This run uses the IHP SG13G2 PDK with a modified .lib file. The gates' delay, capacitance and power values were changed, so the results differ from those of the original IHP SG13G2. The other PDK files (.lef, .gds, wire RC) are unchanged.

$ cat src/rtl/window_scheduler_if.sv
// Handshake bundle between the window scheduler, the frame-buffer/capture side
// and the classifier. The master side is the scheduler itself.
interface window_scheduler_if;
   logic       frame_start;
   logic [9:0] rows_avail;
   logic       load_en;
   logic [8:0] addr;
   logic [4:0] load_row;
   logic [9:0] win_x;
   logic [9:0] win_y;
   logic       cls_start;
   logic       cls_done;
   logic       cls_face;
   logic [7:0] face_count;
   logic       busy;
   logic       frame_done;

   modport master (
      input  frame_start, rows_avail, cls_done, cls_face,
      output load_en, addr, load_row, win_x, win_y, cls_start,
             face_count, busy, frame_done
   );

   modport slave (
      output frame_start, rows_avail, cls_done, cls_face,
      input  load_en, addr, load_row, win_x, win_y, cls_start,
             face_count, busy, frame_done
   );
endinterface

$ cat src/rtl/window_scheduler.sv
// Walks a WIN x WIN detection window over each frame in raster order, streams
// each window into the classifier, and counts faces per frame.
module window_scheduler #(
   parameter int FRAME_W = 640,
   parameter int FRAME_H = 480,
   parameter int WIN     = 20,
   parameter int STEP    = 4
) (
   input  logic               clk,
   input  logic               reset_n,
   window_scheduler_if.master bus
);

   typedef enum logic [2:0] {
      S_IDLE, S_WAIT_ROWS, S_LOAD, S_START, S_WAIT_CLS, S_ADVANCE, S_DONE
   } state_t;

   // Position arithmetic is 11 bits wide so sums never overflow the compares.
   localparam logic [10:0] WIN_W     = 11'(WIN);
   localparam logic [10:0] STEP_W    = 11'(STEP);
   localparam logic [10:0] X_MAX     = 11'(FRAME_W - WIN);
   localparam logic [10:0] Y_MAX     = 11'(FRAME_H - WIN);
   localparam logic [8:0]  ADDR_LAST = 9'(WIN - 1);
   localparam logic [4:0]  ROW_LAST  = 5'(WIN - 1);

   state_t      state, state_nx;
   logic        load_en_nx, cls_start_nx, busy_nx, frame_done_nx;
   logic [8:0]  addr_nx;
   logic [4:0]  row_nx;
   logic [9:0]  x_nx, y_nx;
   logic [7:0]  count_nx;
   logic [10:0] x_step, y_step;

   assign x_step = {1'b0, bus.win_x} + STEP_W;
   assign y_step = {1'b0, bus.win_y} + STEP_W;

   always_comb begin
      // NOTE: every variable gets a default before any branch so no path can infer a latch.
      state_nx      = state;
      load_en_nx    = 1'b0;
      cls_start_nx  = 1'b0;
      frame_done_nx = 1'b0;
      addr_nx       = bus.addr;
      row_nx        = bus.load_row;
      x_nx          = bus.win_x;
      y_nx          = bus.win_y;
      count_nx      = bus.face_count;

      if (bus.frame_start) begin
         // A new frame always wins, including over a same-cycle verdict.
         state_nx = S_WAIT_ROWS;
         addr_nx  = '0;
         row_nx   = '0;
         x_nx     = '0;
         y_nx     = '0;
         count_nx = '0;
      end else begin
         unique case (state)
            S_IDLE, S_DONE: state_nx = S_IDLE;
            S_WAIT_ROWS: begin
               if ({1'b0, bus.rows_avail} >= {1'b0, bus.win_y} + WIN_W) begin
                  state_nx   = S_LOAD;
                  load_en_nx = 1'b1;
                  addr_nx    = '0;
                  row_nx     = '0;
               end
            end
            S_LOAD: begin
               if (bus.addr == ADDR_LAST) begin
                  addr_nx = '0;
                  if (bus.load_row == ROW_LAST) begin
                     state_nx     = S_START;
                     cls_start_nx = 1'b1;
                  end else begin
                     row_nx     = bus.load_row + 5'd1;
                     load_en_nx = 1'b1;
                  end
               end else begin
                  addr_nx    = bus.addr + 9'd1;
                  load_en_nx = 1'b1;
               end
            end
            S_START: state_nx = S_WAIT_CLS;
            S_WAIT_CLS: begin
               if (bus.cls_done) begin
                  if (bus.cls_face && bus.face_count != 8'hFF) count_nx = bus.face_count + 8'd1;
                  state_nx = S_ADVANCE;
               end
            end
            S_ADVANCE: begin
               if (x_step <= X_MAX) begin
                  x_nx     = x_step[9:0];
                  state_nx = S_WAIT_ROWS;
               end else if (y_step > Y_MAX) begin
                  // Past the last row: keep the final window position visible.
                  state_nx      = S_DONE;
                  frame_done_nx = 1'b1;
               end else begin
                  x_nx     = '0;
                  y_nx     = y_step[9:0];
                  state_nx = S_WAIT_ROWS;
               end
            end
            default: state_nx = S_IDLE;
         endcase
      end

      busy_nx = !(state_nx inside {S_IDLE, S_DONE});
   end

   // NOTE: sequential state uses non-blocking assignments so all registers update together.
   always_ff @(posedge clk or negedge reset_n) begin
      if (!reset_n) begin
         state          <= S_IDLE;
         bus.load_en    <= 1'b0;
         bus.addr       <= '0;
         bus.load_row   <= '0;
         bus.win_x      <= '0;
         bus.win_y      <= '0;
         bus.cls_start  <= 1'b0;
         bus.face_count <= '0;
         bus.busy       <= 1'b0;
         bus.frame_done <= 1'b0;
      end else begin
         state          <= state_nx;
         bus.load_en    <= load_en_nx;
         bus.addr       <= addr_nx;
         bus.load_row   <= row_nx;
         bus.win_x      <= x_nx;
         bus.win_y      <= y_nx;
         bus.cls_start  <= cls_start_nx;
         bus.face_count <= count_nx;
         bus.busy       <= busy_nx;
         bus.frame_done <= frame_done_nx;
      end
   end

endmodule

$ cat src/flat_wrapper.sv
// flat-port wrapper written by rule: the top's interface ports become plain ports
module window_scheduler_flat 
#(
   parameter int FRAME_W = 640,
   parameter int FRAME_H = 480,
   parameter int WIN     = 20,
   parameter int STEP    = 4
)
  (clk, reset_n, bus_frame_start, bus_rows_avail, bus_cls_done, bus_cls_face, bus_load_en, bus_addr, bus_load_row, bus_win_x, bus_win_y, bus_cls_start, bus_face_count, bus_busy, bus_frame_done);
  window_scheduler_if bus_i ();
  input  logic clk;
  input  logic reset_n;
  input wire logic [$bits(bus_i.frame_start)-1:0] bus_frame_start;
  input wire logic [$bits(bus_i.rows_avail)-1:0] bus_rows_avail;
  input wire logic [$bits(bus_i.cls_done)-1:0] bus_cls_done;
  input wire logic [$bits(bus_i.cls_face)-1:0] bus_cls_face;
  output wire logic [$bits(bus_i.load_en)-1:0] bus_load_en;
  output wire logic [$bits(bus_i.addr)-1:0] bus_addr;
  output wire logic [$bits(bus_i.load_row)-1:0] bus_load_row;
  output wire logic [$bits(bus_i.win_x)-1:0] bus_win_x;
  output wire logic [$bits(bus_i.win_y)-1:0] bus_win_y;
  output wire logic [$bits(bus_i.cls_start)-1:0] bus_cls_start;
  output wire logic [$bits(bus_i.face_count)-1:0] bus_face_count;
  output wire logic [$bits(bus_i.busy)-1:0] bus_busy;
  output wire logic [$bits(bus_i.frame_done)-1:0] bus_frame_done;
  assign bus_i.frame_start = bus_frame_start;
  assign bus_i.rows_avail = bus_rows_avail;
  assign bus_i.cls_done = bus_cls_done;
  assign bus_i.cls_face = bus_cls_face;
  assign bus_load_en = bus_i.load_en;
  assign bus_addr = bus_i.addr;
  assign bus_load_row = bus_i.load_row;
  assign bus_win_x = bus_i.win_x;
  assign bus_win_y = bus_i.win_y;
  assign bus_cls_start = bus_i.cls_start;
  assign bus_face_count = bus_i.face_count;
  assign bus_busy = bus_i.busy;
  assign bus_frame_done = bus_i.frame_done;
  window_scheduler #(.FRAME_W(FRAME_W), .FRAME_H(FRAME_H), .WIN(WIN), .STEP(STEP)) u_core (.clk(clk), .reset_n(reset_n), .bus(bus_i));
endmodule
$ cat config.mk
export PLATFORM = ihp-sg13g2
export DESIGN_NAME = window_scheduler_flat
export DESIGN_NICKNAME = d
export VERILOG_FILES = /design/src/rtl/window_scheduler_if.sv /design/src/rtl/window_scheduler.sv /design/src/flat_wrapper.sv
export SDC_FILE = /design/constraint.sdc
export NUM_CORES = 1
export LEC_CHECK = 0
export BUFFER_PORTS_ARGS = -buffer_cell sg13g2_buf_4
export CAP_MARGIN = 15
export CORE_ASPECT_RATIO = 0.7
export CORE_UTILIZATION = 30
export CTS_BUF_LIST = sg13g2_buf_8
export DETAILED_ROUTE_END_ITERATION = 7
export GPL_ROUTABILITY_DRIVEN = 0
export LIB_FILES = /design/modified/sg13g2_stdcell_typ_1p20V_25C.lib
export MAX_ROUTING_LAYER = Metal4
export SLEW_MARGIN = 20
export SYNTH_ARGS = -nofsm -noshare
export SYNTH_HDL_FRONTEND = slang
export SYNTH_SLANG_ARGS = --single-unit
$ cat constraint.sdc
create_clock -name clk -period 4.8 [get_ports clk]
set_clock_uncertainty 0.2 [all_clocks]
set_input_delay 0.72 -clock clk [delete_from_list [all_inputs] [get_ports clk]]
set_output_delay 0.72 -clock clk [all_outputs]
set_load 0.005 [all_outputs]
$ cat ihp-sg13g2_excerpts/config.mk
# From ihp-sg13g2/config.mk (excerpt)
# The design's config.mk overrides what is set with ?=.
export DONT_USE_CELLS += \
sg13g2_lgcp_1 \
sg13g2_sighold \
sg13g2_slgcp_1 \
sg13g2_dfrbp_2
export IO_PLACER_V ?= Metal2
export IO_PLACER_H ?= Metal3
export CORE_MARGIN ?= 17.5
export PLACE_DENSITY ?= 0.65
export MIN_ROUTING_LAYER    ?= Metal2
export MAX_ROUTING_LAYER    ?= Metal5
$ cat ihp-sg13g2_excerpts/tech.lef
# From ihp-sg13g2/lef/sg13g2_tech.lef (excerpt)
LAYER Metal1
  TYPE ROUTING ;
  DIRECTION HORIZONTAL ;
  PITCH 0.42 ;
  WIDTH 0.16 ;
END Metal1
LAYER Metal2
  TYPE ROUTING ;
  DIRECTION VERTICAL ;
  PITCH 0.48 ;
  WIDTH 0.20 ;
END Metal2
LAYER Metal3
  TYPE ROUTING ;
  DIRECTION HORIZONTAL ;
  PITCH 0.42 ;
  WIDTH 0.20 ;
END Metal3
LAYER Metal4
  TYPE ROUTING ;
  DIRECTION VERTICAL ;
  PITCH 0.48 ;
  WIDTH 0.20 ;
END Metal4
LAYER Metal5
  TYPE ROUTING ;
  DIRECTION HORIZONTAL ;
  PITCH 0.42 ;
  WIDTH 0.20 ;
END Metal5
# From ihp-sg13g2/lef/sg13g2_stdcell.lef (excerpt)
SITE CoreSite
  CLASS CORE ;
  SIZE 0.48 BY 3.78 ;
END CoreSite
$ cat ihp-sg13g2_excerpts/setRC.tcl
# From ihp-sg13g2/setRC.tcl (excerpt)
# kohm/um and pF/um, for estimates until the routed wires are extracted.
set_layer_rc -layer Metal2 -resistance 2.53519E-03 -capacitance 1.69121E-04
set_layer_rc -layer Metal3 -resistance 1.54329E-03 -capacitance 1.82832E-04
set_layer_rc -layer Metal4 -resistance 6.31424E-04 -capacitance 1.66454E-04
set_layer_rc -layer Metal5 -resistance 6.84051E-04 -capacitance 8.57431E-05
set_wire_rc -signal -resistance 2.07259E-03 -capacitance 1.73072E-04
set_wire_rc -clock -resistance 2.48603E-03 -capacitance 1.44812E-04
$ cat ihp-sg13g2_excerpts/modified/cells.lib
/* Modified .lib (not the original IHP SG13G2 values) */
/* Excerpt of the modified library that the flow read. It holds, for a selection of cell families,
   the type with the most total area after synthesis of run 1. Some cells of the worst setup path
   after synthesis of run 1 are included. Delay tables are given for some arcs of that path, cut to
   the rows and columns near its slews and loads. Where several tables fit an arc's edges, the
   slowest sets its delay; tables that set no delay on this path are left out. Further tables are
   examples, with their first few index points only. Other cells, attributes and tables are omitted.
   */
/* /design/modified/sg13g2_stdcell_typ_1p20V_25C.lib (modified) */
library (sg13g2_stdcell_typ_1p20V_25C) {
  delay_model : table_lookup;
  capacitive_load_unit (1,pf);
  leakage_power_unit : "1pW";
  time_unit : "1ns";
  voltage_unit : "1V";
  nom_voltage : 1.2;
  power_lut_template (POWER_7x7ds1) {
    variable_1 : input_transition_time;
    variable_2 : total_output_net_capacitance;
  }
  lu_table_template (TIMING_DELAY_7x7ds1) {
    variable_1 : input_net_transition;
    variable_2 : total_output_net_capacitance;
  }
  power_lut_template (passive_POWER_7x1ds1) {
    variable_1 : input_transition_time;
  }
  cell (sg13g2_a21oi_1) {
    area : 9.072;
    cell_leakage_power : 106.464;
    pin (Y) {
      direction : "output";
      function : "!((A1*A2)+B1)";
      timing () {
        related_pin : "A1";
        timing_sense : negative_unate;
        timing_type : combinational;
        cell_fall (TIMING_DELAY_7x7ds1) {
          index_1 ("0.3294, 0.6408");
          index_2 ("0.001, 0.0234");
          values ( \
            "0.200704, 0.486436", \
            "0.263814, 0.642716" \
          );
        }
      }
    }
    pin (A1) {
      direction : "input";
      capacitance : 0.00289336;
      rise_capacitance : 0.00286648;
      fall_capacitance : 0.00292024;
    }
    pin (A2) {
      direction : "input";
      capacitance : 0.00292751;
      rise_capacitance : 0.00297199;
      fall_capacitance : 0.00288303;
    }
    pin (B1) {
      direction : "input";
      capacitance : 0.00276316;
      rise_capacitance : 0.00283085;
      fall_capacitance : 0.00269548;
    }
  }
  cell (sg13g2_a221oi_1) {
    area : 14.5152;
    pin (Y) {
      direction : "output";
      function : "!((A1*A2)+(B1*B2)+C1)";
      timing () {
        related_pin : "B1";
        timing_sense : negative_unate;
        timing_type : combinational;
        when : "(A1 * !A2 * B2 * !C1)";
        cell_rise (TIMING_DELAY_7x7ds1) {
          index_1 ("0.0966, 0.174");
          index_2 ("0.001, 0.0234");
          values ( \
            "0.218568, 0.583451", \
            "0.253439, 0.629931" \
          );
        }
      }
      timing () {
        related_pin : "B2";
        timing_sense : negative_unate;
        timing_type : combinational;
        when : "(A1 * !A2 * B1 * !C1)";
        cell_fall (TIMING_DELAY_7x7ds1) {
          index_1 ("0.174, 0.3294");
          index_2 ("0.001, 0.0234, 0.039");
          values ( \
            "0.179761, 0.38436, 0.504882", \
            "0.231579, 0.481032, 0.615327" \
          );
        }
      }
    }
    pin (A1) {
      direction : "input";
      capacitance : 0.00284789;
      rise_capacitance : 0.0028236;
      fall_capacitance : 0.00287218;
    }
    pin (A2) {
      direction : "input";
      capacitance : 0.00288237;
      rise_capacitance : 0.00292873;
      fall_capacitance : 0.00283602;
    }
    pin (B1) {
      direction : "input";
      capacitance : 0.00280755;
      rise_capacitance : 0.00279956;
      fall_capacitance : 0.00281554;
    }
    pin (B2) {
      direction : "input";
      capacitance : 0.00289977;
      rise_capacitance : 0.00296184;
      fall_capacitance : 0.0028377;
    }
    pin (C1) {
      direction : "input";
      capacitance : 0.00274166;
      rise_capacitance : 0.00281604;
      fall_capacitance : 0.00266729;
    }
  }
  cell (sg13g2_a22oi_1) {
    area : 10.8486;
    pin (Y) {
      direction : "output";
      function : "!((A1*A2)+(B1*B2))";
      timing () {
        related_pin : "B2";
        timing_sense : negative_unate;
        timing_type : combinational;
        when : "(A1 * !A2)";
        cell_fall (TIMING_DELAY_7x7ds1) {
          index_1 ("0.0966, 0.174, 0.3294, 0.6408");
          index_2 ("0.001, 0.0234");
          values ( \
            "0.107132, 0.30505", \
            "0.13278, 0.369683", \
            "0.167511, 0.470865", \
            "0.216053, 0.620985" \
          );
        }
      }
    }
    pin (A1) {
      direction : "input";
      capacitance : 0.00297947;
      rise_capacitance : 0.00295735;
      fall_capacitance : 0.00300158;
    }
    pin (A2) {
      direction : "input";
      capacitance : 0.00297186;
      rise_capacitance : 0.00302118;
      fall_capacitance : 0.00292256;
    }
    pin (B1) {
      direction : "input";
      capacitance : 0.00291636;
      rise_capacitance : 0.00304805;
      fall_capacitance : 0.00278467;
    }
    pin (B2) {
      direction : "input";
      capacitance : 0.00289477;
      rise_capacitance : 0.00295564;
      fall_capacitance : 0.00283392;
    }
  }
  cell (sg13g2_and2_1) {
    area : 9.072;
    cell_leakage_power : 86.6943;
    pin (X) {
      direction : "output";
      function : "(A*B)";
      timing () {
        related_pin : "A";
        timing_sense : positive_unate;
        timing_type : combinational;
        cell_rise (TIMING_DELAY_7x7ds1) {
          index_1 ("0.0186, 0.0966");
          index_2 ("0.001, 0.0234, 0.039");
          values ( \
            "0.0769051, 0.156695, 0.207391", \
            "0.114245, 0.195164, 0.245772" \
          );
        }
      }
    }
    pin (A) {
      direction : "input";
      capacitance : 0.00175437;
      rise_capacitance : 0.00175562;
      fall_capacitance : 0.00175311;
    }
    pin (B) {
      direction : "input";
      capacitance : 0.00174992;
      rise_capacitance : 0.00178675;
      fall_capacitance : 0.00171309;
    }
  }
  cell (sg13g2_buf_1) {
    area : 7.2576;
    cell_leakage_power : 99.2853;
    pin (X) {
      direction : "output";
      function : "A";
      timing () {
        related_pin : "A";
        timing_sense : positive_unate;
        timing_type : combinational;
        cell_rise (TIMING_DELAY_7x7ds1) {
          index_1 ("0.0186, 0.0966");
          index_2 ("0.001, 0.0234");
          values ( \
            "0.057156, 0.132612", \
            "0.0954204, 0.171612" \
          );
        }
      }
    }
    pin (A) {
      direction : "input";
      capacitance : 0.0014712;
      rise_capacitance : 0.00149027;
      fall_capacitance : 0.00145213;
    }
  }
  cell (sg13g2_dfrbpq_1) {
    area : 48.9888;
    cell_leakage_power : 464.57;
    pin (Q) {
      direction : "output";
      function : "IQ";
      timing () {
        related_pin : "CLK";
        timing_sense : non_unate;
        timing_type : rising_edge;
        cell_rise (TIMING_DELAY_7x7ds1) {
          index_1 ("0.0186, 0.0966");
          index_2 ("0.001, 0.0234");
          values ( \
            "0.181322, 0.257005", \
            "0.224904, 0.301254" \
          );
        }
      }
    }
    pin (CLK) {
      direction : "input";
      capacitance : 0.00235423;
      rise_capacitance : 0.00252395;
      fall_capacitance : 0.00215622;
      internal_power () {
        rise_power (passive_POWER_7x1ds1) {
          index_1 ("0.0186, 0.0966, 0.174");
          values ( \
            "0.0138085, 0.0133256, 0.0133586" \
          );
        }
      }
    }
    pin (D) {
      direction : "input";
      capacitance : 0.00120668;
      rise_capacitance : 0.0011981;
      fall_capacitance : 0.00121526;
    }
    pin (RESET_B) {
      direction : "input";
      capacitance : 0.00432366;
      rise_capacitance : 0.0043321;
      fall_capacitance : 0.00431662;
    }
    ff (IQ,IQN) {
      clear : "RESET_B'";
      clocked_on : "CLK";
      next_state : "D";
    }
  }
  cell (sg13g2_inv_1) {
    area : 5.4432;
    cell_leakage_power : 40.322;
    pin (Y) {
      direction : "output";
      function : "!(A)";
      timing () {
        related_pin : "A";
        timing_sense : negative_unate;
        timing_type : combinational;
        cell_rise (TIMING_DELAY_7x7ds1) {
          index_1 ("0.0186, 0.0966");
          index_2 ("0.001, 0.0234, 0.039");
          values ( \
            "0.0357826, 0.147721, 0.222958", \
            "0.0693101, 0.221639, 0.299875" \
          );
        }
      }
    }
    pin (A) {
      direction : "input";
      capacitance : 0.00194987;
      rise_capacitance : 0.00198506;
      fall_capacitance : 0.00191468;
    }
  }
  cell (sg13g2_mux2_1) {
    area : 18.144;
    cell_leakage_power : 165.047;
    pin (X) {
      direction : "output";
      function : "(!S*A0)+(S*A1)";
      timing () {
        related_pin : "A0";
        timing_sense : positive_unate;
        timing_type : combinational;
        cell_rise (TIMING_DELAY_7x7ds1) {
          index_1 ("0.0186, 0.0966, 0.174");
          index_2 ("0.001, 0.0234, 0.039");
          values ( \
            "0.152414, 0.288655, 0.374291", \
            "0.220927, 0.35781, 0.443632", \
            "0.26755, 0.406155, 0.492254" \
          );
        }
      }
    }
    pin (A0) {
      direction : "input";
      capacitance : 0.00197419;
      rise_capacitance : 0.00200434;
      fall_capacitance : 0.00194404;
    }
    pin (A1) {
      direction : "input";
      capacitance : 0.00204807;
      rise_capacitance : 0.0020781;
      fall_capacitance : 0.00201805;
    }
    pin (S) {
      direction : "input";
      capacitance : 0.00358572;
      rise_capacitance : 0.00361858;
      fall_capacitance : 0.00355286;
    }
  }
  cell (sg13g2_nand2_1) {
    area : 7.2576;
    cell_leakage_power : 50.3723;
    pin (Y) {
      direction : "output";
      function : "!(A*B)";
      timing () {
        related_pin : "A";
        timing_sense : negative_unate;
        timing_type : combinational;
        cell_rise (TIMING_DELAY_7x7ds1) {
          index_1 ("0.0186, 0.0966");
          index_2 ("0.001, 0.0234, 0.039");
          values ( \
            "0.0274888, 0.105101, 0.157416", \
            "0.0528838, 0.156711, 0.210892" \
          );
        }
      }
    }
    pin (A) {
      direction : "input";
      capacitance : 0.00227988;
      rise_capacitance : 0.00231284;
      fall_capacitance : 0.00224693;
    }
    pin (B) {
      direction : "input";
      capacitance : 0.00235271;
      rise_capacitance : 0.00244586;
      fall_capacitance : 0.00225956;
    }
  }
  cell (sg13g2_nor2_1) {
    area : 7.2576;
    cell_leakage_power : 58.8757;
    pin (Y) {
      direction : "output";
      function : "!(A+B)";
      internal_power () {
        related_pin : "B";
        rise_power (POWER_7x7ds1) {
          index_1 ("0.0186, 0.0966, 0.174");
          index_2 ("0.001, 0.0234, 0.039");
          values ( \
            "0.00255497, 0.00303285, 0.00303571", \
            "0.00245955, 0.00274313, 0.00278376", \
            "0.0026358, 0.00271783, 0.00273961" \
          );
        }
      }
    }
    pin (A) {
      direction : "input";
      capacitance : 0.00234132;
      rise_capacitance : 0.00231938;
      fall_capacitance : 0.00236327;
    }
    pin (B) {
      direction : "input";
      capacitance : 0.00224768;
      rise_capacitance : 0.00230443;
      fall_capacitance : 0.00219091;
    }
  }
  cell (sg13g2_nor2b_1) {
    area : 9.072;
    pin (Y) {
      direction : "output";
      function : "!(A+!B_N)";
      timing () {
        related_pin : "B_N";
        timing_sense : positive_unate;
        timing_type : combinational;
        cell_fall (TIMING_DELAY_7x7ds1) {
          index_1 ("0.0186, 0.0966");
          index_2 ("0.001, 0.0234, 0.039");
          values ( \
            "0.0724823, 0.13889, 0.181935", \
            "0.113558, 0.181419, 0.22456" \
          );
        }
      }
    }
    pin (A) {
      direction : "input";
      capacitance : 0.00225108;
      rise_capacitance : 0.00230798;
      fall_capacitance : 0.00219418;
    }
    pin (B_N) {
      direction : "input";
      capacitance : 0.00174477;
      rise_capacitance : 0.00176802;
      fall_capacitance : 0.00172152;
    }
  }
  cell (sg13g2_o21ai_1) {
    area : 9.072;
    cell_leakage_power : 134.238;
    pin (Y) {
      direction : "output";
      function : "!((A1+A2)*B1)";
      timing () {
        related_pin : "A1";
        timing_sense : negative_unate;
        timing_type : combinational;
        cell_rise (TIMING_DELAY_7x7ds1) {
          index_1 ("0.174, 0.3294, 0.6408");
          index_2 ("0.001, 0.0234");
          values ( \
            "0.219796, 0.547666", \
            "0.270547, 0.645626", \
            "0.34173, 0.808734" \
          );
        }
      }
      timing () {
        related_pin : "A2";
        timing_sense : negative_unate;
        timing_type : combinational;
        cell_rise (TIMING_DELAY_7x7ds1) {
          index_1 ("0.0186, 0.0966, 0.174, 0.3294, 0.6408");
          index_2 ("0.001, 0.0234");
          values ( \
            "0.112874, 0.417583", \
            "0.169642, 0.486345", \
            "0.209486, 0.553514", \
            "0.266969, 0.67838", \
            "0.351808, 0.877739" \
          );
        }
      }
      internal_power () {
        related_pin : "B1";
        rise_power (POWER_7x7ds1) {
          index_1 ("0.0186, 0.0966, 0.174");
          index_2 ("0.001, 0.0234, 0.039");
          values ( \
            "0.00220946, 0.00287948, 0.00286953", \
            "0.00200937, 0.00257155, 0.00262239", \
            "0.00220282, 0.00238282, 0.00256072" \
          );
        }
      }
    }
    pin (A1) {
      direction : "input";
      capacitance : 0.00337155;
      rise_capacitance : 0.00346418;
      fall_capacitance : 0.00327892;
    }
    pin (A2) {
      direction : "input";
      capacitance : 0.0033406;
      rise_capacitance : 0.00352754;
      fall_capacitance : 0.00315366;
    }
    pin (B1) {
      direction : "input";
      capacitance : 0.00320963;
      rise_capacitance : 0.00329962;
      fall_capacitance : 0.00311964;
    }
  }
  cell (sg13g2_or3_1) {
    area : 12.7008;
    cell_leakage_power : 69.4961;
    pin (X) {
      direction : "output";
      function : "(A+B+C)";
      timing () {
        related_pin : "A";
        timing_sense : positive_unate;
        timing_type : combinational;
        cell_rise (TIMING_DELAY_7x7ds1) {
          index_1 ("0.0186, 0.0966");
          index_2 ("0.001, 0.0234");
          values ( \
            "0.0735943, 0.150705", \
            "0.120204, 0.197764" \
          );
        }
      }
    }
    pin (A) {
      direction : "input";
      capacitance : 0.00243858;
      rise_capacitance : 0.00244852;
      fall_capacitance : 0.00242864;
    }
    pin (B) {
      direction : "input";
      capacitance : 0.00237597;
      rise_capacitance : 0.00241052;
      fall_capacitance : 0.00234143;
    }
    pin (C) {
      direction : "input";
      capacitance : 0.0022589;
      rise_capacitance : 0.00234943;
      fall_capacitance : 0.00216837;
    }
  }
  cell (sg13g2_tielo) {
    area : 7.2576;
    cell_leakage_power : 46.8569;
    pin (L_LO) {
      direction : "output";
      function : "0";
    }
  }
  cell (sg13g2_xnor2_1) {
    area : 14.5152;
    cell_leakage_power : 183.081;
    pin (Y) {
      direction : "output";
      function : "!(A^B)";
      timing () {
        related_pin : "A";
        timing_sense : non_unate;
        timing_type : combinational;
        cell_rise (TIMING_DELAY_7x7ds1) {
          index_1 ("0.0186, 0.0966, 0.174");
          index_2 ("0.001, 0.0234, 0.039");
          values ( \
            "0.097913, 0.335547, 0.497425", \
            "0.147488, 0.393449, 0.555982", \
            "0.178285, 0.443461, 0.607397" \
          );
        }
      }
    }
    pin (A) {
      direction : "input";
      capacitance : 0.00511583;
      rise_capacitance : 0.00514603;
      fall_capacitance : 0.00508563;
    }
    pin (B) {
      direction : "input";
      capacitance : 0.00463036;
      rise_capacitance : 0.00464975;
      fall_capacitance : 0.00461098;
    }
  }
}
Results with the modified .lib:
# ---- Use of the excerpt's cells after synthesis of run 1
# cell n total_area_um2
set synth_cells_by_type {}
lappend synth_cells_by_type {dfrbpq_1 45 2204.5}
lappend synth_cells_by_type {o21ai_1 33 299.4}
lappend synth_cells_by_type {nor2_1 41 297.6}
lappend synth_cells_by_type {nand2_1 40 290.3}
lappend synth_cells_by_type {a21oi_1 28 254.0}
lappend synth_cells_by_type {nor2b_1 15 136.1}
lappend synth_cells_by_type {xnor2_1 9 130.6}
lappend synth_cells_by_type {and2_1 14 127.0}
lappend synth_cells_by_type {inv_1 20 108.9}
lappend synth_cells_by_type {buf_1 14 101.6}
lappend synth_cells_by_type {a22oi_1 9 97.6}
lappend synth_cells_by_type {a221oi_1 4 58.1}
lappend synth_cells_by_type {mux2_1 2 36.3}
lappend synth_cells_by_type {or3_1 1 12.7}
lappend synth_cells_by_type {tielo 1 7.3}
lappend synth_cells_by_type {{other types (14)} 72 782.0}
lappend synth_cells_by_type {total 348 4943.9}

# ---- Worst setup path after synthesis of run 1, arc by arc
# Ideal clock, no wire load.
dict set report synth_path_start {
  kind {in2reg}
  port_arrival_ns 0.7200
}
# cell pins edge_in_out in_slew_ns fanout output_load_pF arc_delay_ns
set synth_path_arcs {}
lappend synth_path_arcs {nor2b_1 {B_N -> Y} {fall -> fall} 0.0000 1 0.0032 0.0690}
lappend synth_path_arcs {o21ai_1 {A2 -> Y} {fall -> rise} 0.0408 3 0.0089 0.2382}
lappend synth_path_arcs {a221oi_1 {B2 -> Y} {rise -> fall} 0.2424 1 0.0028 0.2208}
lappend synth_path_arcs {a221oi_1 {B1 -> Y} {fall -> rise} 0.1499 2 0.0058 0.3222}
lappend synth_path_arcs {a22oi_1 {B2 -> Y} {rise -> fall} 0.2532 3 0.0085 0.2411}
lappend synth_path_arcs {o21ai_1 {A2 -> Y} {fall -> rise} 0.2101 6 0.0160 0.4631}
lappend synth_path_arcs {a21oi_1 {A1 -> Y} {rise -> fall} 0.4074 2 0.0056 0.2802}
lappend synth_path_arcs {o21ai_1 {A1 -> Y} {fall -> rise} 0.2046 1 0.0012 0.2328}
dict set report synth_capture {
  t_arrival_ns 2.7873
  required_time_ns 4.4230
  slack_ns 1.6357
}

Results with the modified .lib:
==> run_results.csv, run 1 <==
group,metric,value,unit
route,wirelength_metal2,5360,µm
layout,final_area,5940,µm²
cts,root_buffer,"buf_8",
timing,rsz0062_at_grt,"false",
timing,fin_crit,3.74,ns
cts,cts_sinks,45,
route,wirelength,10600,µm
die,initial_core_util,0.305,
power,irDropWorstVdd,1.93,mV
critical_path,crit_slowest_cell,"o21ai_1",
power,power.total,969,µW
cts,postCtsSetupRepairBufs,0,
logic_synthesis,yosys.area.top_type,"dfrbpq_1",
global_route,grt_pass1_vias,2563,
placed_design,place_area,5710,µm²
cts,htreeDepth,3,
status,status,"complete, no violations",
critical_path,path_buf_inv,1,
critical_path,critical_path.cell_chain,"buf_4 > nor2b_1 > o21ai_1 > a221oi_1 > a221oi_1 > a22oi_1 > o21ai_1 > nand2_1 > o21ai_1",
die,core,16200,µm²
layout,antenna_cells,0,
timing,fin_hold_ws,0.201,ns
die,die_x,188,µm
power,power_density,163,nW/µm²
route,drcViolationCount,0,
cts,cts-hold-fix-buffers,0,
placed_design,dp_hpwl,8320,µm
die,die_h,142,µm
critical_path,criticalPathCategory,"primary input to flop",
global_route,grt_remaining_overflow,0,
timing,clock.fmax,267,MHz
timing,slew_headroom,0.755,
logic_synthesis,ys_seq_area_frac,0.446,
route,wl_per_cell,25.3,µm
route,ant_nets,0,
logic_synthesis,synth_top_area_frac,0.446,
die,nWellTaps,0,
layout,layout-drive-gt1-share,0.156,
logic_synthesis,yosysWarnings,1,
route,drt_iter0_markers,120,
critical_path,path_max_fanout,6,
global_route,antenna_found_initial,0,
cts,cts_buffers,9,
route,dr.pass1.iters,4,
timing,tns,0,ns
layout,syn_to_final_growth,20.1,%
run,max_cap_viol_count,0,
route,wl_metal4,238,µm
logic_synthesis,yosys-top-cells-area,"dfrbpq_1 (45%), o21ai_1 (6.1%), nor2_1 (6.0%)",
timing,hold_viol_final,0,
critical_path,end_kind,"flop",
cts,clk_pin_slew_worst_paths,0.03,ns
global_route,grt_usage,0.0751,
layout,layout.nets,431,
global_route,grt_pass1_wl,16500,µm
die,pin_count,61,
timing,fin_crit_sh,0.780,
logic_synthesis,synth_cell_types,29,
timing,slew_violations,0,
logic_synthesis,synth_seq_cells,45,
placed_design,portBuffers,54,
timing,drv_fanout,0,
cts,cts_tree,"done",
logic_synthesis,syn_inst,348,
power,cellLeakagePower,547,nW
route,vias_per_cell,6.29,
logic_synthesis,synth_area_per_cell,14.2,µm²
logic_synthesis,syn_area,4940,µm²
critical_path,start_kind,"primary input",
cts,cts_resized,0,
layout,utilization,0.367,
critical_path,cp_common_cell,"o21ai_1",
route,via_count,2624,
timing,worstMarginPinSlew,0.614,ns
global_route,grt_max_degree,9,
critical_path,critical-path-max-stage-delay,0.68,ns
critical_path,critPathTopFamily,"compound AO/OA/AOI/OAI gates",
worst_hold_path,holdCritPathClass,"flop to flop",
layout,fillers,1061,
timing,setup_viol,0,
route,wl_metal3,4970,µm
die,die_area,26800,µm²
critical_path,arrival,3.53,ns
die,row_count,28,
cts,clock_path_buffers,2,
cts,clk_latency,0.18,ns
critical_path,cp_data_required_time,4.59,ns
==> routing by layer <==
layer,share of wire,track usage,vias up
Metal5,0,-,-
Metal4,0.023,0,0
Metal3,0.47,0.0886,52
Metal2,0.51,0.132,1225
Metal1,-,-,1347
==> metrics by stage <==
step                setup slack (ns)  std cells
finish                          1.06        417
detailed placement             0.870        405
global route                   0.652        417
CTS                             1.06        417
floorplan                       1.64        351
global placement               0.959        405
==> synthesized netlist by cell type (all sizes together) <==
cell and number:
and2 14, nand3b 7, buf 18, a21o 2, a21oi 28, dfrbpq 45
nand2 40, nor4 4, nor3 13, nand4 6, and3 3, xor2 5
mux2 2, o21ai 33, xnor2 9, tielo 1, or3 1, nand2b 8
nor2b 15, nor2 41, a221oi 4, and4 1, nand3 18, a22oi 9
inv 21
==> final cells by class <==
| class | instances | area (µm²) | share of cell area |
|---|---|---|---|
| Clock buffer | 9 | 212 | 0.0357 |
| Clock inverter | 3 | 16.3 | 0.00275 |
| Inverter | 21 | 116 | 0.0195 |
| Multi-Input combinational cell | 263 | 2450 | 0.412 |
| Sequential cell | 45 | 2200 | 0.371 |
| Tie cell | 4 | 29.0 | 0.00489 |
| Timing Repair Buffer | 72 | 914 | 0.154 |
==> worst register-to-register path: stages (launching register included) <==
cell and delay (ns):
dfrbpq_1 0.27, nor2b_1 0.07, o21ai_1 0.29, a221oi_1 0.28, a221oi_1 0.40, a22oi_1 0.29, o21ai_1 0.68, nand2_1 0.41
o21ai_1 0.29
==> cell usage in the layout (no fill, tap or decap), drive strengths merged <==
cell type	count
a21o	2
a21oi	28
a221oi	4
a22oi	9
and2	14
and3	3
and4	1
buf	81
dfrbpq	45
inv	24
mux2	2
nand2	40
nand2b	8
nand3	18
nand3b	7
nand4	6
nor2	41
nor2b	15
nor3	13
nor4	4
o21ai	33
or3	1
tielo	4
xnor2	9
xor2	5
==> sequential cells by signal, summed over array words and instances, names as in the netlist <==
| signal | cells |
|---|---|
| u_core.bus.load_en | 1 |
| u_core.bus.cls_start | 1 |
| u_core.bus.face_count | 8 |
| u_core.bus.addr | 9 |
| u_core.bus.win_y | 8 |
| u_core.bus.busy | 1 |
| u_core.bus.load_row | 5 |
| u_core.state | 3 |
| u_core.bus.frame_done | 1 |
| u_core.bus.win_x | 8 |
==> worst paths after layout <==
| check | startpoint | end | slack, ns | cells past startpoint |
|---|---|---|---|---|
| setup / recovery | bus_rows_avail[2] | u_core.bus.addr[1] | 1.06 | 9 |
| hold / removal | u_core.bus.face_count[6] | u_core.bus.face_count[6] | 0.20 | 2 |
| setup reg to reg | u_core.bus.win_y[2] | u_core.bus.addr[1] | 1.41 | 8 |
| hold reg to reg | u_core.bus.face_count[6] | u_core.bus.face_count[6] | 0.20 | 2 |
| max in group asynchronous | reset_n | u_core.bus.load_row[3] | 2.90 | 5 |
| min in group asynchronous | reset_n | u_core.bus.face_count[7] | 0.57 | 1 |
==> kinds of logic after synthesis <==
logic type,Yosys count,synth area share
simple gates,171,0.298
compound gates,76,0.149
flops,45,0.446
buf+inv,39,0.0576
xor+xnor,14,0.0411
mux,2,0.00734
other cells,1,0.00147
==> power breakdown <==
part / internal (mW) / switching, mW / total (mW)
Combinational: 0.0291 / 0.0341 / 0.0633
Sequential: 0.641 / 0.00231 / 0.643
Clock: 0.180 / 0.0816 / 0.262
No activity file was read; power rests on OpenSTA's default activity.
==> run 2: changes to the inputs <==
==> constraint.sdc (replaced) <==
create_clock -name clk -period 3.42 [get_ports clk]
set_clock_uncertainty 0.2 [all_clocks]
set_input_delay 0.513 -clock clk [delete_from_list [all_inputs] [get_ports clk]]
set_output_delay 0.513 -clock clk [all_outputs]
set_load 0.005 [all_outputs]
Results with the modified .lib:
==> run 2 against run 1 <==
Effect of this change:
- core utilization up 0.34 points
- power up 41%
- register-to-register slack worse by 0.94 ns
- final cell count up 1.7%
- design area up 0.92%
- critical path depth up 4
- via count down 2.9%
- flip-flop and latch count unchanged
- clock power up 40%
- sequential power up 40%
- first-iteration DRC count up 31%
- worst setup slack worse by 0.73 ns
==> run_results.csv, run 2 (same netlist as run 1, synthesis figures left out) <==
group,metric,value,unit
cts,cts_tree,"done",
die,die_h,142,µm
placed_design,dp_hpwl,7930,µm
cts,cts_sinks,45,
timing,fin_hold_ws,0.198,ns
route,dr.pass1.iters,4,
critical_path,critical_path.cell_chain,"buf_4 > nor2b_1 > o21ai_1 > a221oi_1 > a221oi_1 > buf_1 > buf_1 > a22oi_1 > buf_2 > o21ai_1 > buf_1 > nand2_1 > o21ai_1",
placed_design,place_ws,0.0960,ns
global_route,grt_usage,0.0737,
cts,clk_latency,0.18,ns
power,cellLeakagePower,545,nW
placed_design,portBuffers,54,
timing,hold_viol_final,0,
critical_path,start_kind,"primary input",
layout,syn_to_final_growth,21.2,%
critical_path,r2r-start,"u_core.bus.win_y[2]",
die,die_x,188,µm
critical_path,end_kind,"flop",
layout,layout-drive-gt1-share,0.158,
timing,fin_crit_sh,0.905,
layout,antenna_cells,0,
route,drcViolationCount,0,
die,die_area,26800,µm²
critical_path,cp_data_required_time,3.21,ns
layout,regMostFlops,"u_core.bus.addr",
layout,mostFrequentLayoutCell,"buf_4",
layout,layout.nets,438,
timing,rsz0062_at_grt,"false",
cts,clk_pin_slew_worst_paths,0.03,ns
route,wl_metal4,231,µm
timing,setup_viol,0,
route,drt_iter0_markers,157,
timing,slew_headroom,0.771,
cts,clock_path_buffers,2,
die,row_count,28,
route,wl_per_cell,23.6,µm
critical_path,critical-path-max-stage-delay,0.33,ns
critical_path,path_max_fanout,6,
layout,final_area,5990,µm²
layout,regArea,2200,µm²
worst_hold_path,hp-start,"u_core.bus.load_row[3]",
power,irDropWorstVdd,4.55,mV
die,pin_count,61,
route,vias_per_cell,6.01,
run,max_cap_viol_count,0,
route,wl_metal3,4820,µm
timing,fin_crit,3.09,ns
timing,drv_fanout,0,
global_route,grt_pass1_wl,16300,µm
cts,cts-hold-fix-buffers,0,
route,via_count,2547,
die,nWellTaps,0,
power,power.total,1.36,mW
timing,slew_violations,0,
cts,root_buffer,"buf_8",
global_route,grt_max_degree,9,
critical_path,arrival,2.89,ns
timing,tns,0,ns
die,core,16200,µm²
timing,worstMarginPinSlew,0.574,ns
critical_path,criticalPathCategory,"primary input to flop",
global_route,antenna_found_initial,0,
cts,htreeDepth,3,
power,power_density,227,nW/µm²
timing,fin_ws,0.326,ns
global_route,grt_remaining_overflow,0,
layout,fillers,1055,
critical_path,critPathLaunch,"bus_rows_avail[2]",
timing,clock.fmax,323,MHz
route,wirelength,9990,µm
global_route,grt_pass1_vias,2625,
critical_path,crit_slowest_cell,"a221oi_1",
die,initial_core_util,0.305,
route,wirelength_metal2,4940,µm
worst_hold_path,holdCritPathClass,"flop to flop",
route,ant_nets,0,
critical_path,path_buf_inv,5,
placed_design,place_area,5740,µm²
cts,cts_buffers,9,
layout,mostFrequentLayoutCells,"buf_4 (54), dfrbpq_1 (45), nor2_1 (41), nand2_1 (40), o21ai_1 (33)",
critical_path,critPathTopFamily,"compound AO/OA/AOI/OAI gates",
status,status,"complete, no violations",
route,top_layer_used,"Metal4",
layout,multi_input_area,2450,µm²
layout,largest_register_ffs,9,
-- run 2: area by class of cell --
type,count,share of cell area
multi-input cells,263,0.408
flip-flops and latches,45,0.368
repair buffers,79,0.162
clock buffers,9,0.0354
inverters,21,0.0194
tie cells,4,0.00484
clock inverters,3,0.00272
-- run 2: final timing paths --
kind | to | slack [ns] | cells past startpoint
max | u_core.bus.addr[6] | 0.33 | 13
max reg2reg | u_core.bus.addr[6] | 0.47 | 12
max in group asynchronous | u_core.bus.win_y[5] | 1.89 | 4
min | u_core.bus.load_row[3] | 0.20 | 2
min reg2reg | u_core.bus.load_row[3] | 0.20 | 2
min in group asynchronous | u_core.state[2] | 0.37 | 1
-- run 2: metal layers --
layer / global-route usage / vias up
Metal3: 0.0880 / 47
Metal5: - / -
Metal2: 0.128 / 1137
Metal4: 0 / 0
Metal1: - / 1363
-- run 2: where the power goes --
group / internal [mW] / switching (mW) / total (mW)
clock network: 0.253 / 0.114 / 0.368
registers: 0.900 / 0.00309 / 0.903
logic: 0.0440 / 0.0473 / 0.0914
total: 1.20 / 0.165 / 1.36
-- run 2: repair_timing --
item                                    4_1_cts  5_1_grt
setup buffers                                 0        3
endpoints found under the setup margin        0       11
resized for setup                             0        0
-- run 2: worst register-to-register path, stage by stage (launching register included) --
cell and delay [ns]:
dfrbpq_1 0.27, nor2b_1 0.07, o21ai_1 0.29, a221oi_1 0.27, a221oi_1 0.33, buf_1 0.16
buf_1 0.09, a22oi_1 0.09, buf_2 0.14, o21ai_1 0.15, buf_1 0.21, nand2_1 0.22
o21ai_1 0.27
-- run 2: through the flow --
stage / utilization / cells
final: 0.370 / 424
after global routing: 0.370 / 424
after CTS: 0.368 / 421
after detailed placement: 0.354 / 409
after global placement: 0.354 / 409
after floorplan: - / 351
==> run 3: changes to the inputs <==
--- a/config.mk
+++ b/config.mk
@@ -9,7 +9,7 @@
 export CAP_MARGIN = 15
 export CORE_ASPECT_RATIO = 0.7
 export CORE_UTILIZATION = 30
-export CTS_BUF_LIST = sg13g2_buf_8
+export CTS_BUF_LIST = sg13g2_buf_4 sg13g2_buf_8
 export DETAILED_ROUTE_END_ITERATION = 7
 export GPL_ROUTABILITY_DRIVEN = 0
 export LIB_FILES = /design/modified/sg13g2_stdcell_typ_1p20V_25C.lib
Results with the modified .lib:
==> run 3 against run 2 <==
Effect of this change:
- via count is 0.43% lower
- critical endpoint unchanged
- largest cell class unchanged
- critical path type unchanged
- largest power group unchanged
- clock-buffer cell count rose by 3
- flip-flop and latch count did not move
- fmax grew 0.43%
- die area unchanged
==> run_results.csv, run 3 (same netlist as run 1, synthesis figures left out) <==
group,metric,value,unit
status,status,"complete, no violations",
timing,clock.fmax,325,MHz
cts,clk_pin_slew_worst_paths,0.03,ns
placed_design,place_ws,0.0960,ns
cts,cts_buffers,9,
timing,fin_hold_ws,0.197,ns
layout,antenna_cells,0,
layout,mostFrequentLayoutCell,"buf_4",
run,max_cap_viol_count,0,
power,power.total,1.40,mW
cts,clk_latency,0.18,ns
critical_path,r2r-start,"u_core.bus.win_y[2]",
cts,htreeDepth,3,
global_route,grt_pass1_vias,2617,
critical_path,path_max_fanout,6,
timing,fin_crit_sh,0.901,
critical_path,reg2reg_depth,12,
power,power_density,232,nW/µm²
die,die_x,188,µm
placed_design,portBuffers,54,
route,drcViolationCount,0,
critical_path,critPathLaunch,"bus_rows_avail[2]",
route,wl_per_cell,23.5,µm
timing,tns,0,ns
timing,drv_fanout,0,
layout,final_cells,424,
timing,rsz0062_at_grt,"false",
layout,final_area,6020,µm²
critical_path,crit_slowest_cell,"a221oi_1",
critical_path,critical_path.cell_chain,"buf_4 > nor2b_1 > o21ai_1 > a221oi_1 > a221oi_1 > buf_1 > buf_1 > a22oi_1 > buf_2 > o21ai_1 > buf_1 > nand2_1 > o21ai_1",
die,initial_core_util,0.305,
layout,regMostFlops,"u_core.bus.addr",
global_route,grt_usage,0.0737,
layout,syn_to_final_growth,21.8,%
timing,slew_violations,0,
timing,setup_viol,0,
timing,hold_viol_final,0,
cts,postCtsSetupRepairBufs,0,
layout,utilization,0.372,
critical_path,cp-endpoint,"u_core.bus.addr[6]",
critical_path,criticalPathCategory,"primary input to flop",
timing,slew_headroom,0.771,
critical_path,start_kind,"primary input",
power,irDropWorstVdd,4.46,mV
power,comb_power_share,0.065,
die,die_area,26800,µm²
route,drt_iter0_markers,129,
die,nWellTaps,0,
power,p_int,1.23,mW
route,via_count,2536,
cts,root_buffer,"buf_8",
die,pin_count,61,
cts,cts_sinks,45,
die,die_h,142,µm
power,cellLeakagePower,544,nW
critical_path,critical-path-max-stage-delay,0.32,ns
global_route,grt_max_degree,9,
placed_design,dp_hpwl,7930,µm
critical_path,end_kind,"flop",
worst_hold_path,holdCritPathClass,"flop to flop",
timing,worstMarginPinSlew,0.574,ns
placed_design,dpl.cell_count,409,
route,ant_nets,0,
cts,cts_tree,"done",
cts,cts_resized,0,
layout,layout-drive-gt1-share,0.165,
route,vias_per_cell,5.98,
placed_design,place_area,5740,µm²
power,p_sw_frac,0.118,
layout,mostFrequentLayoutCells,"buf_4 (57), dfrbpq_1 (45), nor2_1 (41), nand2_1 (40), o21ai_1 (33)",
power,power_frac_seq,0.646,
power,p_sw,165,µW
critical_path,r2r-end,"u_core.bus.addr[6]",
cts,cts-hold-fix-buffers,0,
critical_path,cp_data_required_time,3.21,ns
die,core,16200,µm²
cts,clock_path_buffers,2,
global_route,grt_pass1_wl,16300,µm
layout,largest_register_ffs,9,
timing,fin_ws,0.340,ns
route,dr.pass1.iters,4,
layout,layout.nets,438,
global_route,antenna_found_initial,0,
critical_path,arrival,2.87,ns
timing,fin_crit,3.08,ns
route,wirelength,9970,µm
critical_path,rrSetupSlack,0.49,ns
die,row_count,28,
global_route,grt_remaining_overflow,0,
power,clockPowerShare,0.289,
[run 3: cell count changes in the layout (fill, tap and decap cells not counted)]
cell / previous run / this run
buf_4: 54 / 57
inv_1: 23 / 20
[run 3: final cells by class]
class / instances / area [µm²]
Clock buffer: 12 / 256
Fill cell: 1054 / 10200
Inverter: 21 / 116
Multi-Input combinational cell: 263 / 2450
Sequential cell: 45 / 2200
Tie cell: 4 / 29.0
Timing Repair Buffer: 79 / 969
[run 3: how the worst min path moves through the flow]
stage                        startpoint  cells after the start                        to  slack, ns
4_1_cts          u_core.bus.load_row[3]                      2    u_core.bus.load_row[3]       0.20
3_3_place_gp   u_core.bus.face_count[7]                      2  u_core.bus.face_count[7]       0.18
2_1_floorplan    u_core.bus.load_row[3]                      2    u_core.bus.load_row[3]       0.16
3_5_place_dp     u_core.bus.load_row[3]                      2    u_core.bus.load_row[3]       0.19
5_1_grt          u_core.bus.load_row[4]                      2    u_core.bus.load_row[4]       0.25
6_report         u_core.bus.load_row[3]                      2    u_core.bus.load_row[3]       0.20
[run 3: power groups by stage]
stage,clock [mW],sequential (mW),combinational (mW)
4_1_cts,0.417,0.903,0.0907
3_5_place_dp,0,0.912,0.0902
2_1_floorplan,0,0.911,0.0504
6_report,0.404,0.903,0.0914
5_1_grt,0.437,0.903,0.102
3_3_place_gp,0,0.912,0.0891
[run 3: layer usage]
layer / routed length [µm] / GRT usage / vias to the layer above
Metal1: - / - / 1361
Metal2: 4890 / 0.128 / 1131
Metal3: 4830 / 0.0880 / 44
Metal4: 248 / 0 / 0
Metal5: 0 / - / -
[run 3: worst max-delay path: cells and delay by family]
family	cells	cell delay, ns
buffers and inverters	5	0.66
AO/OA/AOI/OAI	6	1.39
AND/OR/NAND/NOR	2	0.30
